File: src/rtl/mem_arbiter.sv
// Three-way memory arbiter: store, load and instruction fetch share one memory port.
// Only one transaction is in flight at a time. A fetch that keeps losing is eventually forced through.
module mem_arbiter #(
    parameter int DATA_WIDTH   = 32,
    parameter int STARVE_LIMIT = 8
) (
    input  logic                  clock,
    input  logic                  reset_n,
    input  logic [DATA_WIDTH-1:0] ia,
    input  logic                  ia_enable,
    output logic [DATA_WIDTH-1:0] iv,
    output logic                  iv_valid,
    input  logic [DATA_WIDTH-1:0] da_in,
    input  logic                  da_in_enable,
    output logic [DATA_WIDTH-1:0] dv_in,
    output logic                  dv_in_valid,
    input  logic [DATA_WIDTH-1:0] da_out,
    input  logic                  da_out_enable,
    input  logic [DATA_WIDTH-1:0] dv_out,
    output logic                  dv_out_valid,
    output logic [DATA_WIDTH-1:0] mem_address,
    output logic                  mem_read,
    output logic                  mem_write,
    output logic [DATA_WIDTH-1:0] mem_writedata,
    input  logic                  mem_waitrequest,
    input  logic [DATA_WIDTH-1:0] mem_readdata,
    input  logic                  mem_readdatavalid
);

    typedef enum logic [1:0] {IDLE, ISSUE, WAIT_READ} state_t;
    typedef enum logic [1:0] {OWN_FETCH, OWN_LOAD, OWN_STORE} owner_t;

    localparam logic [7:0] STARVE_MAX = 8'(STARVE_LIMIT);

    state_t     state, state_next;
    owner_t     owner, owner_next;
    logic [7:0] starve_count, starve_next;
    logic       fetch_req, load_req, store_req;
    logic       grant_fetch, grant, store_done, read_done;

    // A requester whose valid pulse is out this cycle is not re-granted until the next cycle.
    always_comb begin
        fetch_req   = ia_enable & ~iv_valid;
        load_req    = da_in_enable & ~dv_in_valid;
        store_req   = da_out_enable & ~dv_out_valid;
        grant_fetch = fetch_req && ((starve_count == STARVE_MAX) || (!store_req && !load_req));
    end

    always_comb begin
        state_next  = state;
        owner_next  = owner;
        starve_next = starve_count;
        grant       = 1'b0;
        store_done  = 1'b0;
        read_done   = 1'b0;
        mem_read    = 1'b0;
        mem_write   = 1'b0;
        case (state)
            IDLE: begin
                if (fetch_req || load_req || store_req) begin
                    grant      = 1'b1;
                    state_next = ISSUE;
                    if (grant_fetch)    owner_next = OWN_FETCH;
                    else if (store_req) owner_next = OWN_STORE;
                    else                owner_next = OWN_LOAD;
                end
                if (!fetch_req || grant_fetch) starve_next = 8'd0;
                else if (starve_count < STARVE_MAX) starve_next = starve_count + 8'd1;
            end
            ISSUE: begin
                mem_read  = (owner != OWN_STORE);
                mem_write = (owner == OWN_STORE);
                if (!mem_waitrequest) begin
                    if (owner == OWN_STORE) begin
                        store_done = 1'b1;
                        state_next = IDLE;
                    end else begin
                        state_next = WAIT_READ;
                    end
                end
                if (!ia_enable) starve_next = 8'd0;
            end
            WAIT_READ: begin
                if (mem_readdatavalid) begin
                    read_done  = 1'b1;
                    state_next = IDLE;
                end
                if (!ia_enable) starve_next = 8'd0;
            end
            default: state_next = IDLE;
        endcase
    end

    always_ff @(posedge clock or negedge reset_n) begin
        if (!reset_n) begin
            state        <= IDLE;
            owner        <= OWN_FETCH;
            starve_count <= 8'd0;
        end else begin
            state        <= state_next;
            owner        <= owner_next;
            starve_count <= starve_next;
        end
    end

    // Command registers, delivered data and the one-cycle completion pulses.
    always_ff @(posedge clock or negedge reset_n) begin
        if (!reset_n) begin
            mem_address   <= '0;
            mem_writedata <= '0;
            iv            <= '0;
            dv_in         <= '0;
            iv_valid      <= 1'b0;
            dv_in_valid   <= 1'b0;
            dv_out_valid  <= 1'b0;
        end else begin
            iv_valid     <= 1'b0;
            dv_in_valid  <= 1'b0;
            dv_out_valid <= 1'b0;
            if (grant) begin
                case (owner_next)
                    OWN_FETCH: mem_address <= ia;
                    OWN_LOAD:  mem_address <= da_in;
                    default: begin
                        mem_address   <= da_out;
                        mem_writedata <= dv_out;
                    end
                endcase
            end
            if (store_done) dv_out_valid <= 1'b1;
            if (read_done) begin
                if (owner == OWN_FETCH) begin
                    iv       <= mem_readdata;
                    iv_valid <= 1'b1;
                end else begin
                    dv_in       <= mem_readdata;
                    dv_in_valid <= 1'b1;
                end
            end
        end
    end

endmodule

File: config.mk
export PLATFORM = asap7
export DESIGN_NAME = mem_arbiter
export DESIGN_NICKNAME = d
export VERILOG_FILES = /design/src/rtl/mem_arbiter.sv
export SDC_FILE = /design/constraint.sdc
export NUM_CORES = 1
export LEC_CHECK = 0
export BUFFER_PORTS_ARGS = -buffer_cell BUFx2_ASAP7_75t_R
export CAP_MARGIN = 20
export CORE_ASPECT_RATIO = 0.5
export CORE_UTILIZATION = 51
export CORNER = TC
export DETAILED_ROUTE_END_ITERATION = 6
export PLACE_DENSITY = 0.82
export SYNTH_ARGS = -nofsm -noshare
export SYNTH_HDL_FRONTEND = slang
export SYNTH_SLANG_ARGS = --single-unit
File: constraint.sdc
# times in ps, capacitances in fF
create_clock -name clock -period 370 [get_ports clock]
set_input_delay 18.5 -clock clock [delete_from_list [all_inputs] [get_ports clock]]
set_output_delay 18.5 -clock clock [all_outputs]
set_load 2 [all_outputs]
==> results of run 1 <==
[power groups by stage]
| stage | registers [mW] | clock network (mW) | logic (mW) |
|---|---|---|---|
| after global placement | 0.934 | 0 | 1.25 |
| after CTS | 0.930 | 0.435 | 1.43 |
| final | 0.939 | 0.437 | 1.58 |
| after detailed placement | 0.937 | 0 | 1.27 |
| after global routing | 0.950 | 0.451 | 1.64 |
| after floorplan | 0.922 | 0 | 0.919 |
[area by class of cell]
class                           instances  share of cell area [%]
Sequential cell                       143                   33.54
Timing Repair Buffer                  710                   32.51
Multi-Input combinational cell        342                   21.63
Inverter                              145                   3.925
Tie cell                              143                   3.870
Clock buffer                           22                   2.517
Tap cell                               72                   1.299
Clock inverter                         10                  0.7127
[synth_stat cells]
cell type / instances / area share [%]
OR2x2: 1 / 0.089
AND4x1: 5 / 0.52
MAJx2: 1 / 0.13
OAI22x1: 1 / 0.15
AO222x2: 1 / 0.18
AND5x2: 1 / 0.30
BUFx2: 31 / 2.3
AND2x2: 41 / 3.6
OR4x1: 2 / 0.21
OA211x2: 3 / 0.36
BUFx4f: 1 / 0.12
NOR2x1: 101 / 9.0
DFFASRHQNx1: 143 / 55
AND3x1: 1 / 0.089
TIEHIx1: 1 / 0.044
NOR2x2: 1 / 0.15
AO22x1: 1 / 0.13
OAI21x1: 1 / 0.12
NAND3x1: 2 / 0.33
AO31x2: 1 / 0.24
AO221x1: 32 / 4.7
OA22x2: 33 / 4.9
AOI21x1: 2 / 0.24
BUFx3: 6 / 0.53
NAND2x1: 6 / 0.53
AO32x1: 1 / 0.12
INVx1: 145 / 6.4
AO21x1: 99 / 8.8
OR5x1: 1 / 0.12
XNOR2x2: 1 / 0.16
OA21x2: 3 / 0.31
[through the flow]
step	total power, mW	area, µm²
after floorplan	1.840	104.7
after global placement	2.185	127.3
after detailed placement	2.204	127.3
after CTS	2.798	150.0
after global routing	3.044	161.6
final	2.956	161.6
[worst register-to-register path: stages (launching register included)]
cell and delay, ps:
DFFASRHQNx1 76, AO222x2 55, AND2x2 43, OAI22x1 33
BUFx4f 42, AO221x1 50, OA22x2 23, BUFx2 17
[final timing paths]
| kind | cells past startpoint | slack, ps | end | startpoint |
|---|---|---|---|---|
| setup / recovery | 7 | 10 | mem_address[0]$_DFFE_PN0P_ | dv_out_valid$_DFF_PN0_ |
| hold / removal | 5 | 4 | mem_writedata[0]$_DFFE_PN0P_ | dv_out[0] |
| setup reg to reg | 7 | 10 | mem_address[0]$_DFFE_PN0P_ | dv_out_valid$_DFF_PN0_ |
| hold reg to reg | 1 | 58 | starve_count[6]$_DFFE_PN0P_ | starve_count[6]$_DFFE_PN0P_ |
| max in group asynchronous | 5 | 305 | dv_in[8]$_DFFE_PN0P_ | reset_n |
| min in group asynchronous | 5 | 7 | mem_address[31]$_DFFE_PN0P_ | reset_n |
[logic make-up (layout without fill, tap and decap cells)]
kind of cell / Yosys count / after routing
adder cells (fa/ha/maj): 1 / 1
flip-flops: 143 / 143
AND/OR/NAND/NOR: 162 / 162
buffers and inverters: 183 / 887
XOR/XNOR: 1 / 1
AO/OA/AOI/OAI: 178 / 178
other: 1 / 143
[metal layers]
| layer | part of all wire, % | routed length [µm] | vias up | GRT usage (%) |
|---|---|---|---|---|
| M2 | 29 | 891 | 5103 | 25.95 |
| M1 | - | - | 3667 | - |
| M4 | 13 | 400 | 258 | 4.550 |
| M3 | 51 | 1586 | 1036 | 29.45 |
| M5 | 7.1 | 220 | 0 | 5.056 |
| M6 | 0 | 0 | 0 | 0 |
| M7 | 0 | 0 | - | 0 |
[timing repair]
| item | in CTS | in global routing |
|---|---|---|
| endpoints found under the setup margin | 0 | 2 |
| gates resized for setup | 0 | 1 |
| hold buffers | 239 | 159 |
| hold endpoints to repair | 160 | 34 |
[sequential cells by signal, summed over array words and instances, names as in the netlist]
name and flops:
dv_in 32, iv 32, mem_address 32, mem_writedata 32, starve_count 8, owner 2, state 2, dv_in_valid 1
dv_out_valid 1, iv_valid 1
==> impl_metrics.env, run 1 <==
export IMPL_status="finished clean"
export IMPL_vias=10064
export IMPL_drcViolationCount=0
export IMPL_cts_buffer_depth=2
export IMPL_synth_compound_area_share_pct=20.26
export IMPL_htreeDepth=4
export IMPL_synth_area_um2=98.44
export IMPL_path_max_fanout=30
export IMPL_hold_worst_slack_ps=4.378
export IMPL_dieWidth_um=21.65
export IMPL_post_cts_setup_buffers=0
export IMPL_arrival_ps=425
export IMPL_num_rows=36
export IMPL_seq_area_um2=54.21
export IMPL_synth_xor_area_share_pct=0.1629
export IMPL_synth_comb_area_leader="compound AO/OA/AOI/OAI gates"
export IMPL_cts_tree="done"
export IMPL_hold_violations=0
export IMPL_die_area_um2=256.0
export IMPL_drive_gt1_share_pct=54.72
export IMPL_grt_usage_pct=13.28
export IMPL_start_util_pct=51.67
export IMPL_vdd_ir_drop_max_uv=6437
export IMPL_cts_root_buf="BUFx4"
export IMPL_portBuffers=299
export IMPL_p_per_area_nw_per_um2=18290
export IMPL_synth_seq_area_share_pct=55.07
export IMPL_synth_seq_cells=143
export IMPL_clkTransAtPathRegs_ps=18
export IMPL_fin_ws_ps=10.02
export IMPL_drtIter0Drc=290
export IMPL_max_freq_ghz=2.778
export IMPL_dp_cells=1157
export IMPL_dp_hpwl_um=1754
export IMPL_yosys_area_share_adder_pct=0.1333
export IMPL_cts_sinks=143
export IMPL_fin_skew_ps=5.955
export IMPL_fin_tns_setup_ps=0
export IMPL_multi_input_area_um2=34.95
export IMPL_drt_first_pass_iters=4
export IMPL_grt_pass1_vias=9098
export IMPL_setup_viol=0
export IMPL_yosysWarnings=1
export IMPL_routed_wl_um=3099
export IMPL_syn_inst=669
export IMPL_netlist_cell_type_count=31
export IMPL_yosys_area_share_simple_pct=14.94
export IMPL_final_antenna_net_count=0
export IMPL_seq_power_share_pct=31.8
export IMPL_die_h_um=11.82
export IMPL_period_share_pct=97.29
export IMPL_synth_area_per_cell_um2=0.1472
export IMPL_mostFrequentLayoutCell="BUFx2"
export IMPL_internal_power_mw=1.865
export IMPL_worst_slew_pin_slew_ps=149.2
export IMPL_drv_cap=0
export IMPL_p_leak_nw=112.7
export IMPL_crit_path_end_kind="flop"
export IMPL_numCtsBuffers=17
export IMPL_diodes=0
export IMPL_cp_top_family="compound AO/OA/AOI/OAI gates"
export IMPL_fin_util_pct=84.82
export IMPL_fin_nets=1669
export IMPL_p_switching_mw=1.091
export IMPL_insertion_delay_ps=84
export IMPL_overflow=0
export IMPL_required_ps=435
export IMPL_grt_max_degree=63
export IMPL_start_kind="flop"
export IMPL_hold_class="primary input to flop"
export IMPL_rsz0062_at_grt="false"
export IMPL_worstSetupPathType="flop to flop"
export IMPL_comb_power_share_pct=53.4
export IMPL_syn_to_final_growth_pct=64.16
export IMPL_layout_filler_cells=675
export IMPL_slew_headroom_pct=53.36
export IMPL_critPathMaxStageDelay_ps=76
export IMPL_path_buf_inv=2
export IMPL_p_clk_share_pct=14.8
export IMPL_crit_slowest_cell="DFFASRHQNx1"
export IMPL_cp_cell_sequence="AO222x2, AND2x2, OAI22x1, BUFx4f, AO221x1, OA22x2, BUFx2"
export IMPL_wire_per_inst_um=1.953
export IMPL_final_cell_mix="BUFx2 (698), INVx1 (145), DFFASRHQNx1 (143), TIEHIx1 (143), NOR2x1 (101)"
export IMPL_grt_pass1_wl_um=4322
export IMPL_fin_crit_ps=360.0
export IMPL_dpl_worst_slack_ps=37.03
export IMPL_sw_frac_of_total_pct=36.92
export IMPL_final_cells=1587
export IMPL_core_area_um2=190.5
export IMPL_maxSlewViolCount=0
export IMPL_ioPinCount=300
export IMPL_gp_congestion=0.5677
export IMPL_vias_per_cell=6.342
No activity file was read; power rests on OpenSTA's default activity.
==> run 2, diff against run 1 <==
--- a/config.mk
+++ b/config.mk
@@ -8,10 +8,11 @@
 export BUFFER_PORTS_ARGS = -buffer_cell BUFx2_ASAP7_75t_R
 export CAP_MARGIN = 20
 export CORE_ASPECT_RATIO = 0.5
-export CORE_UTILIZATION = 51
+export CORE_UTILIZATION = 50
 export CORNER = TC
+export CTS_CLUSTER_DIAMETER = 8
 export DETAILED_ROUTE_END_ITERATION = 6
-export PLACE_DENSITY = 0.82
+export PLACE_DENSITY = 0.88
 export SYNTH_ARGS = -nofsm -noshare
 export SYNTH_HDL_FRONTEND = slang
 export SYNTH_SLANG_ARGS = --single-unit
==> run 2 against run 1 <==
Net effect: sequential power increased by 0.5%; design area decreased by 0.96%; final cell count decreased by 0.95%; clock power decreased by 4%; fmax decreased by 0.47%; register-to-register slack got worse by 2 ps; non-clock buffer count decreased by 15; hold slack got worse by 0.69 ps; clock-buffer cell count decreased by 1; clock skew increased by 0.066 ps; routed wire length increased by 3.4%; flip-flop and latch count unchanged; critical path type unchanged; largest cell class unchanged.
==> impl_metrics.env, run 2 (same netlist as run 1, synthesis figures left out) <==
export IMPL_status="finished clean"
export IMPL_grt_usage_pct=13.28
export IMPL_start_util_pct=51.24
export IMPL_worstSetupPathType="flop to flop"
export IMPL_fin_util_pct=83.32
export IMPL_hold_class="primary input to async pin"
export IMPL_crit_path_end_kind="flop"
export IMPL_critPathMaxStageDelay_ps=83
export IMPL_arrival_ps=429
export IMPL_setup_viol=0
export IMPL_layout_filler_cells=700
export IMPL_post_cts_resized=0
export IMPL_portBuffers=299
export IMPL_p_leak_nw=110.7
export IMPL_dpl_worst_slack_ps=46.83
export IMPL_grt_max_degree=111
export IMPL_diodes=0
export IMPL_routed_wl_um=3205
export IMPL_required_ps=437
export IMPL_fin_ws_ps=8.320
export IMPL_drtIter0Drc=233
export IMPL_insertion_delay_ps=83
export IMPL_maxSlewViolCount=0
export IMPL_cts_sinks=143
export IMPL_slew_headroom_pct=22.10
export IMPL_place_area_um2=127.0
export IMPL_cts_tree="done"
export IMPL_start_kind="flop"
export IMPL_comb_power_share_pct=53.8
export IMPL_fin_nets=1654
export IMPL_final_antenna_net_count=0
export IMPL_crit_slowest_cell="DFFASRHQNx1"
export IMPL_period_share_pct=97.75
export IMPL_ioPinCount=300
export IMPL_sw_frac_of_total_pct=37.27
export IMPL_grt_pass1_vias=8977
export IMPL_final_cell_mix="BUFx2 (686), INVx1 (145), DFFASRHQNx1 (143), TIEHIx1 (143), NOR2x1 (101)"
export IMPL_cp_cell_sequence="AND2x2, AND2x2, OAI22x1, BUFx3, AO221x1, BUFx2, OA22x2, BUFx2"
export IMPL_drt_first_pass_iters=4
export IMPL_clkTransAtPathRegs_ps=18
export IMPL_hold_violations=0
export IMPL_worst_slew_pin_slew_ps=249.3
export IMPL_dp_hpwl_um=1787
export IMPL_final_area_um2=160.1
export IMPL_dieWidth_um=21.84
export IMPL_grt_pass1_wl_um=4412
export IMPL_mostFrequentLayoutCell="BUFx2"
export IMPL_drive_gt1_share_pct=54.27
export IMPL_die_h_um=11.92
export IMPL_p_clk_share_pct=14.2
export IMPL_htreeDepth=4
export IMPL_hold_buffers=238
export IMPL_path_max_fanout=33
export IMPL_p_per_area_nw_per_um2=18410
export IMPL_path_buf_inv=3
export IMPL_post_cts_setup_buffers=0
export IMPL_cp_top_family="simple AND/OR/NAND/NOR gates"
export IMPL_vdd_ir_drop_max_uv=7761
export IMPL_cts_root_buf="BUFx4"
export IMPL_vias_per_cell=6.354
export IMPL_p_switching_mw=1.098
export IMPL_drv_cap=0
export IMPL_vias=9988
export IMPL_wire_per_inst_um=2.039
export IMPL_cts_buffer_depth=2
export IMPL_overflow=0
export IMPL_die_area_um2=260.4
export IMPL_internal_power_mw=1.849
export IMPL_numCtsBuffers=17
export IMPL_gp_congestion=0.5515
export IMPL_max_freq_ghz=2.765
export IMPL_num_rows=36
export IMPL_syn_to_final_growth_pct=62.59
export IMPL_seq_power_share_pct=32.0
export IMPL_core_area_um2=192.1
export IMPL_fin_crit_ps=361.7
export IMPL_drcViolationCount=0
export IMPL_fin_skew_ps=6.021
## run 2: cell count changes in the layout (fill, tap and decap cells not counted), moves of 2 or more
cell,before,now
BUFx2,698,686
BUFx6f,7,4
BUFx3,4,6
BUFx8,2,0
INVx3,2,4
## run 2: path summary, 6_finish.rpt
path / start / end / slack, ps / cells after the start
max in group asynchronous: reset_n / mem_address[8]$_DFFE_PN0P_ / 274 / 5
hold / removal: reset_n / mem_writedata[3]$_DFFE_PN0P_ / 4 / 5
hold reg to reg: starve_count[7]$_DFFE_PN0P_ / starve_count[7]$_DFFE_PN0P_ / 60 / 1
setup / recovery: state[1]$_DFFE_PN0P_ / mem_address[20]$_DFFE_PN0P_ / 8 / 8
setup reg to reg: state[1]$_DFFE_PN0P_ / mem_address[20]$_DFFE_PN0P_ / 8 / 8
min in group clock: da_out[17] / mem_address[17]$_DFFE_PN0P_ / 4 / 4
## run 2: tightest hold or removal path, cell delays in order
cell and delay [ps]:
BUFx2 14, BUFx2 16, BUFx2 16, BUFx4 23, BUFx10 31
## run 2: final cells by class
| class | count | area [µm²] | area share (%) |
|---|---|---|---|
| clock buffers | 21 | 3.791 | 2.368 |
| clock inverters | 11 | 1.210 | 0.7561 |
| well taps | 72 | 2.100 | 1.312 |
| repair buffers | 695 | 51.21 | 31.99 |
| inverters | 145 | 6.342 | 3.962 |
| flip-flops and latches | 143 | 54.21 | 33.87 |
| tie cells | 143 | 6.255 | 3.908 |
| multi-input cells | 342 | 34.95 | 21.83 |
## run 2: per-stage QoR
stage                     TNS [ps]  std cells  hold WS (ps)  total power, mW
after floorplan                  0        811        -2.663            1.840
after global placement           0       1155         36.70            2.175
after detailed placement         0       1155         36.82            2.196
after CTS                        0       1425        -24.19            2.771
after global routing       -0.2637       1572         1.487            3.031
final                            0       1572         3.684            2.947
## run 2: routing by layer
layer | vias up | global-route usage [%] | share of wire, % | wire length, µm
M1 | 3637 | - | - | -
M2 | 5079 | 25.89 | 29 | 918
M3 | 1041 | 30.14 | 53 | 1692
M4 | 231 | 4.207 | 12 | 396
M5 | 0 | 4.518 | 6.1 | 197
M6 | 0 | 0 | 0 | 0
M7 | - | 0 | 0 | 0
## run 2: power by group through the flow
stage / clock network, mW / registers (mW) / logic (mW)
CTS: 0.419 / 0.931 / 1.42
detailed placement: 0 / 0.939 / 1.26
finish: 0.418 / 0.944 / 1.59
floorplan: 0 / 0.922 / 0.919
global route: 0.433 / 0.954 / 1.64
global placement: 0 / 0.936 / 1.24
==> run 3, diff against run 2 <==
--- a/config.mk
+++ b/config.mk
@@ -8,6 +8,7 @@
 export BUFFER_PORTS_ARGS = -buffer_cell BUFx2_ASAP7_75t_R
 export CAP_MARGIN = 20
 export CORE_ASPECT_RATIO = 0.5
+export CORE_MARGIN = 1.2
 export CORE_UTILIZATION = 50
 export CORNER = TC
 export CTS_CLUSTER_DIAMETER = 8
==> run 3 against run 2 <==
Net effect: total power rose by 2.6%; flip-flop and latch count did not move; sequential share of layout area fell by 0.37 points; largest cell class unchanged.
==> impl_metrics.env, run 3 (same netlist as run 1, synthesis figures left out) <==
export IMPL_grt_max_degree=63
export IMPL_p_leak_nw=113.9
export IMPL_cts_tree="done"
export IMPL_dp_hpwl_um=1889
export IMPL_vias=10219
export IMPL_htreeDepth=4
export IMPL_hold_violations=0
export IMPL_fin_tns_setup_ps=0
export IMPL_maxSlewViolCount=0
export IMPL_setup_viol=0
export IMPL_wire_per_inst_um=2.165
export IMPL_start_util_pct=51.24
export IMPL_rsz0062_at_grt="false"
export IMPL_final_antenna_net_count=0
export IMPL_required_ps=434
export IMPL_sw_frac_of_total_pct=36.91
export IMPL_drt_m2_wl_um=984
export IMPL_die_area_um2=274.1
export IMPL_hold_class="primary input to flop"
export IMPL_final_cells=1582
export IMPL_ioPinCount=300
export IMPL_fin_nets=1664
export IMPL_routed_wl_m3_um=1788
export IMPL_place_area_um2=127.5
export IMPL_vdd_ir_drop_max_uv=9445
export IMPL_hold_worst_slack_ps=3.337
export IMPL_start_kind="flop"
export IMPL_syn_to_final_growth_pct=64.40
export IMPL_fin_skew_ps=5.841
export IMPL_wl_m4_um=406
export IMPL_period_share_pct=97.60
export IMPL_fin_ws_ps=8.893
export IMPL_arrival_ps=425
export IMPL_cts_root_buf="BUFx4"
export IMPL_die_h_um=12.32
export IMPL_worst_slew_pin_slew_ps=129.5
export IMPL_dpl_worst_slack_ps=48.48
export IMPL_path_max_fanout=25
export IMPL_clkTransAtPathRegs_ps=17
export IMPL_dieWidth_um=22.24
export IMPL_diodes=0
export IMPL_cp_common_cell="AND2x2"
export IMPL_seq_area_um2=54.21
export IMPL_multi_input_area_um2=35.04
export IMPL_critPathMaxStageDelay_ps=84
export IMPL_insertion_delay_ps=84
export IMPL_grt_usage_pct=13.06
export IMPL_p_per_area_nw_per_um2=18690
export IMPL_dp_cells=1157
export IMPL_drv_cap=0
export IMPL_overflow=0
export IMPL_crit_path_end_kind="flop"
export IMPL_drtIter0Drc=318
export IMPL_crit_slowest_cell="DFFASRHQNx1"
export IMPL_p_clk_share_pct=15.0
export IMPL_drt_first_pass_iters=5
export IMPL_vias_per_cell=6.460
export IMPL_gp_congestion=0.5644
export IMPL_cts_sinks=143
export IMPL_portBuffers=299
export IMPL_fin_crit_ps=361.1
export IMPL_layout_filler_cells=643
export IMPL_fin_util_pct=84.24
export IMPL_slew_headroom_pct=59.53
export IMPL_final_cell_mix="BUFx2 (686), INVx1 (145), DFFASRHQNx1 (143), TIEHIx1 (143), NOR2x1 (102)"
export IMPL_p_switching_mw=1.117
export IMPL_grt_pass1_vias=9070
export IMPL_internal_power_mw=1.908
export IMPL_fin_total_pwr_mw=3.025
export IMPL_routed_wl_um=3425
export IMPL_core_area_um2=192.1
export IMPL_worstSetupPathType="flop to flop"
export IMPL_grt_pass1_wl_um=4598
export IMPL_drive_gt1_share_pct=54.50
export IMPL_seq_power_share_pct=31.1
export IMPL_max_freq_ghz=2.769
export IMPL_cp_cell_sequence="AND2x2, AND2x2, OAI22x1, BUFx6f, AO221x1, OA22x2, BUFx2"
export IMPL_mostFrequentLayoutCell="BUFx2"
export IMPL_num_rows=36
export IMPL_numCtsBuffers=17
export IMPL_comb_power_share_pct=53.9
export IMPL_drcViolationCount=0
export IMPL_status="finished clean"
export IMPL_cts_buffer_depth=2
export IMPL_final_area_um2=161.8
run 3: final cells by class:
class | instances | share of cell area [%]
Clock buffer | 23 | 2.757
Clock inverter | 9 | 0.6396
Inverter | 145 | 3.919
Multi-Input combinational cell | 343 | 21.65
Sequential cell | 143 | 33.50
Tap cell | 72 | 1.297
Tie cell | 143 | 3.865
Timing Repair Buffer | 704 | 32.38
run 3: timing repair:
action | CTS | global route
setup buffers | 0 | 4
hold buffers | 240 | 148
setup endpoints to repair | 0 | 8
hold endpoints to repair | 193 | 34
run 3: per-layer routing:
metal / vias to the layer above / global-route usage, % / part of all wire [%]
M1: 3658 / - / -
M2: 5257 / 25.47 / 29
M3: 1050 / 28.56 / 52
M4: 254 / 4.287 / 12
M5: 0 / 5.649 / 7.2
M6: 0 / 0 / 0
M7: - / 0 / 0
run 3: final timing paths:
| kind | endpoint | startpoint | slack (ps) | cells past startpoint |
|---|---|---|---|---|
| setup / recovery | mem_address[17]$_DFFE_PN0P_ | state[1]$_DFFE_PN0P_ | 9 | 7 |
| setup reg to reg | mem_address[17]$_DFFE_PN0P_ | state[1]$_DFFE_PN0P_ | 9 | 7 |
| min in group asynchronous | mem_writedata[25]$_DFFE_PN0P_ | reset_n | 10 | 5 |
| hold reg to reg | starve_count[6]$_DFFE_PN0P_ | starve_count[6]$_DFFE_PN0P_ | 60 | 1 |
| hold / removal | mem_address[5]$_DFFE_PN0P_ | da_out[5] | 3 | 4 |
| max in group asynchronous | iv[12]$_DFFE_PN0P_ | reset_n | 308 | 5 |
run 3: power groups by stage:
| stage | combinational [mW] | sequential (mW) | clock [mW] |
|---|---|---|---|
| 2_1_floorplan | 0.919 | 0.922 | 0 |
| 3_3_place_gp | 1.26 | 0.935 | 0 |
| 3_5_place_dp | 1.27 | 0.938 | 0 |
| 4_1_cts | 1.45 | 0.931 | 0.455 |
| 5_1_grt | 1.69 | 0.951 | 0.469 |
| 6_report | 1.63 | 0.941 | 0.455 |
run 3: critical path, delay by kind of cell, from the launching register on:
| family | cells | cell delay (ps) |
|---|---|---|
| simple gates | 2 | 85 |
| flops | 1 | 84 |
| compound gates | 3 | 106 |
| buf+inv | 2 | 59 |
